[src/rtl/instr_fetch_unit.sv]
// MIPS instruction fetch front end: PC register, variable-latency imem handshake,
// instruction register, next-PC selection, retire counter and sticky misaligned-branch flag.
module instr_fetch_unit #(
    parameter logic [31:0] RESET_PC = 32'h0000_0000
) (
    input  logic        clk,
    input  logic        reset_n,
    output logic        imem_req,
    output logic [31:0] imem_addr,
    input  logic [31:0] imem_rdata,
    input  logic        imem_valid,
    output logic [31:0] instr,
    output logic [5:0]  op,
    output logic [5:0]  funct,
    output logic        instr_valid,
    input  logic        instr_ready,
    input  logic        pcsrc,
    input  logic        jump,
    input  logic [31:0] pcbranch,
    output logic [31:0] pc,
    output logic [31:0] pcplus4,
    output logic [31:0] instr_count,
    output logic        addr_err
);

    typedef enum logic [1:0] {
        S_IDLE  = 2'd0,
        S_FETCH = 2'd1,
        S_ISSUE = 2'd2
    } state_t;

    state_t      state;
    state_t      state_nxt;
    logic        ir_load;
    logic        retire;
    logic [31:0] pc_nxt;
    logic        br_misaligned;

    always_ff @(posedge clk or negedge reset_n) begin
        if (!reset_n) begin
            state <= S_IDLE;
        end else begin
            state <= state_nxt;
        end
    end

    always_comb begin
        state_nxt   = state;
        imem_req    = 1'b0;
        instr_valid = 1'b0;
        ir_load     = 1'b0;
        retire      = 1'b0;
        case (state)
            S_IDLE: begin
                state_nxt = S_FETCH;
            end
            S_FETCH: begin
                imem_req = 1'b1;
                if (imem_valid) begin
                    ir_load   = 1'b1;
                    state_nxt = S_ISSUE;
                end
            end
            S_ISSUE: begin
                instr_valid = 1'b1;
                if (instr_ready) begin
                    retire    = 1'b1;
                    state_nxt = S_FETCH;
                end
            end
            default: begin
                state_nxt = S_IDLE;
            end
        endcase
    end

    // Jump outranks branch; a jump never flags the (unused) branch target.
    always_comb begin
        pcplus4       = pc + 32'd4;
        pc_nxt        = pcplus4;
        br_misaligned = 1'b0;
        if (jump) begin
            pc_nxt = {pcplus4[31:28], instr[25:0], 2'b00};
        end else if (pcsrc) begin
            pc_nxt        = {pcbranch[31:2], 2'b00};
            br_misaligned = |pcbranch[1:0];
        end
    end

    always_ff @(posedge clk or negedge reset_n) begin
        if (!reset_n) begin
            pc          <= RESET_PC;
            instr       <= 32'h0000_0000;
            instr_count <= 32'h0000_0000;
            addr_err    <= 1'b0;
        end else begin
            if (ir_load) begin
                instr <= imem_rdata;
            end
            if (retire) begin
                pc          <= pc_nxt;
                instr_count <= instr_count + 32'd1;
                if (br_misaligned) begin
                    addr_err <= 1'b1;
                end
            end
        end
    end

    assign imem_addr = pc;
    assign op        = instr[31:26];
    assign funct     = instr[5:0];

endmodule

[config.mk]
export PLATFORM = asap7
export DESIGN_NAME = instr_fetch_unit
export DESIGN_NICKNAME = d
export VERILOG_FILES = /design/src/rtl/instr_fetch_unit.sv
export SDC_FILE = /design/constraint.sdc
export NUM_CORES = 1
export LEC_CHECK = 0
export ABC_CLOCK_PERIOD_IN_PS = 340
export BUFFER_PORTS_ARGS = -buffer_cell BUFx4_ASAP7_75t_R
export CORE_ASPECT_RATIO = 0.7
export CORE_MARGIN = 2.5
export CORE_UTILIZATION = 47
export CORNER = TC
export DETAILED_ROUTE_END_ITERATION = 7
export PLACE_DENSITY = 0.82
export SLEW_MARGIN = 20
export SYNTH_ARGS = -nofsm -noshare
export SYNTH_HDL_FRONTEND = slang
export SYNTH_SLANG_ARGS = --single-unit
[constraint.sdc]
# times in ps, capacitances in fF
create_clock -name clk -period 340 [get_ports clk]
set_clock_uncertainty 15 [all_clocks]
set_input_delay 51 -clock clk [delete_from_list [all_inputs] [get_ports clk]]
set_output_delay 51 -clock clk [all_outputs]
set_load 10 [all_outputs]
==> results.json, run 1 <==
{
  "synth-simple-area-share": 0.186,
  "synth_seq_area_share": 0.427,
  "synth_xor_area_frac": 0.0819,
  "syn_to_final_growth_pct": 49.5,
  "path_clk_slew_ps": 29,
  "fmax_mhz": 2320,
  "drive_gt1_frac": 0.481,
  "ys_seq_elements": 97,
  "status": "complete, but fails checks",
  "crit_fanout": 4,
  "clock-root-buffer": "BUFx4",
  "critPathLaunchType": "register",
  "drtPass1Iterations": 5,
  "core-area_um2": 178,
  "die_area_um2": 346,
  "finalNonFillerCells": 1139,
  "diodes": 0,
  "cts.htree.levels": 3,
  "routedWlPerCell_um": 2.60,
  "fin_tns_setup_ps": -1883,
  "drtIter0Drc": 281,
  "grt_max_degree": 58,
  "fin_crit_sh": 1.27,
  "ios": 245,
  "overflow": 0,
  "fillers": 871,
  "hold_viol": 0,
  "cts_tree": "built",
  "insertion_delay_ps": 69,
  "synth_comb_area_leader": "simple AND/OR/NAND/NOR gates",
  "peakVddDrop_mv": 24.5,
  "cts.sinks": 97,
  "vias_per_cell": 6.90,
  "rsz0062_at_grt": "yes",
  "final_nets": 1122,
  "violations": "negative setup slack",
  "avgSynthCellArea_um2": 0.134,
  "netlist_area_um2": 86.1,
  "regToRegEndpoint": "imem_addr[30]",
  "num_vias": 7862,
  "slew_headroom": 0.494,
  "hp-class": "primary input to register",
  "dpl.cell_count": 1059,
  "critical_path_class": "register to primary output",
  "powerDensity_mw_per_mm2": 23300,
  "wl_um": 2960,
  "worst_ep_arrival_time_ps": 364,
  "start_util": 0.484,
  "numCtsBuffers": 9,
  "total_leakage_power_uw": 0.111,
  "slew_violations": 0,
  "worst_slack_ps": -90.2,
  "finalCriticalPeriod_ps": 430,
  "drc": 0,
  "synth_compound_area_frac": 0.181,
  "syn_inst": 642,
  "crit_path_end_kind": "primary output",
  "die_y_um": 16.3,
  "cts_buffer_depth": 2,
  "num_rows": 41,
  "grt_pass1_vias": 7034,
  "io_buffers": 238,
  "synthAdderAreaFrac": 0,
  "hpwl_um": 2390,
  "reg2reg_from": "imem_addr[10]",
  "postRouteAntennaNets": 0,
  "synthTopCellsByArea": "DFFASRHQNx1 (43%), XNOR2x2 (8.0%), AO21x1 (6.6%)",
  "die_w_um": 21.2,
  "finalSetupViolations": 28,
  "ys_warn_count": 1,
  "endpoint": "pcplus4[29]",
  "gp_congestion": 0.613,
  "grtUsageTotal": 0.0992,
  "tightest_slew_ps": 162,
  "total_power_uw": 3010,
  "cp-startpoint": "imem_addr[10]",
  "reg2reg_depth": 9,
  "grt_pass1_wl_um": 4260,
  "maxCapViolCount": 0,
  "synth_top_area_share": 0.427,
  "required_ps": 274,
  "yosysTopAreaCell": "DFFASRHQNx1",
  "netlist-cell-type-count": 33,
  "r2r_slack_ps": -51
}
report_power, final:
group          leakage [uW]  internal, uW  switching [uW]  total, uW
clock               0.00229          79.9             125        205
sequential           0.0169           488             100        589
combinational        0.0916           810            1400       2210
total                 0.111          1380            1630       3010
registers in the layout, summed over array words and instances (netlist names):
name         count
imem_addr       30
addr_err         1
state            2
instr_count     32
instr           32
cell usage after synthesis (all sizes together):
cell type and instances:
TIELO 1, AND2 30, XNOR2 43, AO22 8, INV 109, AO32 7
OA222 2, OR5 13, OR4 27, AOI21 4, OA21 15, AOI211 2
NOR2 47, OA211 3, AND3 5, AO222 5, DFFASRHQN 97, XOR2 1
BUF 78, NOR3 3, AND5 1, OAI21 8, OAI22 3, AOI22 7
AO21 65, NAND2 8, TIEHI 1, OR2 7, AO221 12, OR3 30
critical path: stages (launching register included):
cell,delay (ps)
DFFASRHQNx1,65
OR5x1,61
OR3x2,41
OR4x1,45
BUFx3,29
XNOR2x2,31
BUFx6f,22
per-layer routing:
| layer | wire length [um] | track usage |
|---|---|---|
| M7 | 0 | 0 |
| M4 | 521 | 0.0620 |
| M5 | 282 | 0.0537 |
| M6 | 0 | 0 |
| M2 | 889 | 0.195 |
| M3 | 1270 | 0.181 |
area by class of cell:
| cell class | count | area, um^2 | area share |
|---|---|---|---|
| tap | 82 | 2.39 | 0.0186 |
| timing repair buffer | 376 | 38.6 | 0.300 |
| sequential | 97 | 36.8 | 0.285 |
| tie | 103 | 4.51 | 0.0350 |
| multi-input combinational | 356 | 39.5 | 0.307 |
| clock buffer | 11 | 1.30 | 0.0101 |
| inverter | 109 | 4.78 | 0.0371 |
| clock inverter | 5 | 0.948 | 0.00736 |
how the worst min path moves through the flow:
stage,startpoint,end,cells after the start
after detailed placement,imem_addr[31],imem_addr[31],1
after CTS,instr_ready,state[1],3
after global routing,imem_rdata[0],instr[0],3
after floorplan,reset_n,addr_err,0
after global placement,imem_addr[31],imem_addr[31],1
final,instr_ready,state[1],3
logic make-up after synthesis:
group,after synthesis
AOI/OAI and AO/OA,141
xor gates and xnor gates,44
buffers and inverters,187
DFF,97
other,2
and+or+nand+nor,171
metrics by stage:
step / setup WS (ps) / hold slack (ps) / utilization / area [um^2]
after floorplan: -62.8 / 14.8 / - / 91.5
final: -90.2 / 5.25 / 0.723 / 129
after CTS: -91.1 / 1.34 / 0.716 / 128
after global routing: -101 / 0.565 / 0.723 / 129
after global placement: -24.3 / 50.9 / 0.669 / 119
after detailed placement: -25.7 / 52.8 / 0.669 / 119
cell usage in the layout (no fill, tap or decap), types with 6 or more instances in the layout:
master and instances:
OR2x2 6, OAI21x1 8, AO32x1 7, AO22x1 8, OR4x1 26, BUFx2 38, NOR2x1 43, XNOR2x2 43
TIEHIx1 97, AOI22x1 7, DFFASRHQNx1 97, AND2x2 24, AO221x1 12, OR3x1 27, BUFx3 85, AO21x1 65
OA21x2 15, BUFx6f 37, OR5x1 13, BUFx12f 6, TIELOx1 6, BUFx4 219, INVx1 108, AND2x4 6
NAND2x1 8
repair_timing:
item,4_1_cts,5_1_grt
gates cloned,0,0
setup endpoints to repair,29,35
gates resized for setup,71,7
setup buffers,15,13
hold buffers,37,1
endpoints found under the hold margin,91,1
pin swaps,34,17
Note: power is estimated with default switching activity, not from simulation.
==> run 2, diff against run 1 <==
--- a/config.mk
+++ b/config.mk
@@ -7,7 +7,7 @@
 export LEC_CHECK = 0
 export ABC_CLOCK_PERIOD_IN_PS = 340
 export BUFFER_PORTS_ARGS = -buffer_cell BUFx4_ASAP7_75t_R
-export CORE_ASPECT_RATIO = 0.7
+export CORE_ASPECT_RATIO = 1.75
 export CORE_MARGIN = 2.5
 export CORE_UTILIZATION = 47
 export CORNER = TC
==> results.json, run 2 (synthesized netlist as in run 1, its figures left out) <==
{
  "status": "complete, but fails checks",
  "violations": "negative setup slack",
  "fmax_mhz": 2350,
  "hp-class": "primary input to register",
  "fin_tns_setup_ps": -1655,
  "powerDensity_mw_per_mm2": 23000,
  "postRouteAntennaNets": 0,
  "hpwl_um": 2330,
  "required_ps": 274,
  "total_leakage_power_uw": 0.110,
  "finalNonFillerCells": 1184,
  "fillers": 871,
  "diodes": 0,
  "num_rows": 65,
  "routedWlPerCell_um": 2.44,
  "slew_headroom": 0.628,
  "dp_slack_ps": -35.0,
  "path_clk_slew_ps": 29,
  "crit_slowest_cell": "DFFASRHQNx1",
  "slowest_delay_ps": 66,
  "die_y_um": 22.9,
  "grt_max_degree": 66,
  "cts_tree": "built",
  "slew_violations": 0,
  "core-area_um2": 178,
  "net-switching-power_uw": 1600,
  "cts.htree.levels": 3,
  "drtIter0Drc": 212,
  "critPathLaunchType": "register",
  "io_buffers": 238,
  "numCtsBuffers": 9,
  "die_w_um": 15.2,
  "intPower_uw": 1380,
  "cp_cell_sequence": "OR5x1, OR3x2, OR4x1, BUFx6f, XNOR2x2, BUFx6f",
  "p_comb_frac": 0.737,
  "gp_congestion": 0.566,
  "num_vias": 7658,
  "vias_per_cell": 6.47,
  "tightest_slew_ps": 119,
  "overflow": 0,
  "start_util": 0.483,
  "fin_area_um2": 129,
  "crit_fanout": 3,
  "grt_pass1_wl_um": 4210,
  "maxCapViolCount": 0,
  "insertion_delay_ps": 66,
  "switching_share": 0.538,
  "final_cell_mix": "BUFx4 (219), INVx1 (108), DFFASRHQNx1 (97), TIEHIx1 (97), BUFx3 (85)",
  "grtUsageTotal": 0.0967,
  "crit_path_end_kind": "primary output",
  "p_clk_frac": 0.068,
  "cts.sinks": 97,
  "rsz0062_at_grt": "yes",
  "critical-path-top-cell-by-count": "BUFx6f",
  "clock-root-buffer": "BUFx4",
  "finalSetupViolations": 28,
  "grt_pass1_vias": 7224,
  "dpl.cell_count": 1102,
  "die_area_um2": 349,
  "seqPwrFrac": 0.195,
  "drtPass1Iterations": 4,
  "syn_to_final_growth_pct": 50.3,
  "worst_ep_arrival_time_ps": 360,
  "ios": 245,
  "peakVddDrop_mv": 15.8,
  "final_common_cell": "BUFx4",
  "hold_viol": 0,
  "fin_crit_sh": 1.25,
  "placed_area_um2": 120,
  "worst_slack_ps": -86.2,
  "cts_buffer_depth": 2,
  "critical_path_class": "register to primary output",
  "drc": 0,
  "wl_um": 2890,
  "drive_gt1_frac": 0.480,
  "final_nets": 1120,
  "finalCriticalPeriod_ps": 426
}
## run 2: path summary, 6_finish.rpt
check                               from             end  slack (ps)  depth (start not counted)
max                        imem_addr[14]     pcplus4[29]         -86                          6
min                          instr_ready        state[1]           4                          3
max reg2reg                imem_addr[14]   imem_addr[27]          -3                          7
min reg2reg                imem_addr[31]   imem_addr[31]          52                          1
max in group asynchronous        reset_n  instr_count[2]         206                          4
min in group asynchronous        reset_n   imem_addr[27]           9                          3
## run 2: critical path: cells and delay by family, from the launching register on
| kind | cells | cell delay (ps) |
|---|---|---|
| simple gates | 3 | 149 |
| buf+inv | 2 | 48 |
| flops | 1 | 66 |
| xor+xnor | 1 | 29 |
## run 2: metrics by stage
step / hold slack, ps / util / total power [uW]
3_3_place_gp: 51.8 / 0.673 / 2690
5_1_grt: 0.188 / 0.727 / 3060
6_report: 3.93 / 0.727 / 2980
4_1_cts: 1.66 / 0.721 / 2980
3_5_place_dp: 51.7 / 0.673 / 2700
2_1_floorplan: 14.8 / - / 2110
## run 2: routing by layer
| layer | routed length, um | vias up | global-route usage |
|---|---|---|---|
| M1 | - | 2808 | - |
| M2 | 794 | 4058 | 0.165 |
| M3 | 1450 | 634 | 0.208 |
| M4 | 391 | 158 | 0.0465 |
| M5 | 251 | 0 | 0.0512 |
| M6 | 0 | 0 | 0 |
| M7 | 0 | - | 0 |
## run 2: power by group through the flow
stage,Sequential (uW),Clock (uW),Combinational (uW)
3_5_place_dp,591,0,2110
2_1_floorplan,622,0,1490
3_3_place_gp,587,0,2110
6_report,582,202,2200
5_1_grt,589,211,2260
4_1_cts,580,203,2200
## run 2: what timing repair did
action                     CTS  global route
setup buffers               19            13
hold endpoints to repair    74             0
pin swaps                   38            27
resized for setup           68             8
setup endpoints to repair   29            33
hold buffers                39             0
## run 2: final cells by class
class | instances | area [um^2] | share of cell area
tie cells | 103 | 4.51 | 0.0348
clock buffers | 14 | 1.68 | 0.0130
clock inverters | 1 | 0.0729 | 0.000563
multi-input cells | 356 | 39.6 | 0.306
flip-flops and latches | 97 | 36.8 | 0.284
inverters | 109 | 4.78 | 0.0369
well taps | 130 | 3.79 | 0.0293
repair buffers | 374 | 38.3 | 0.296
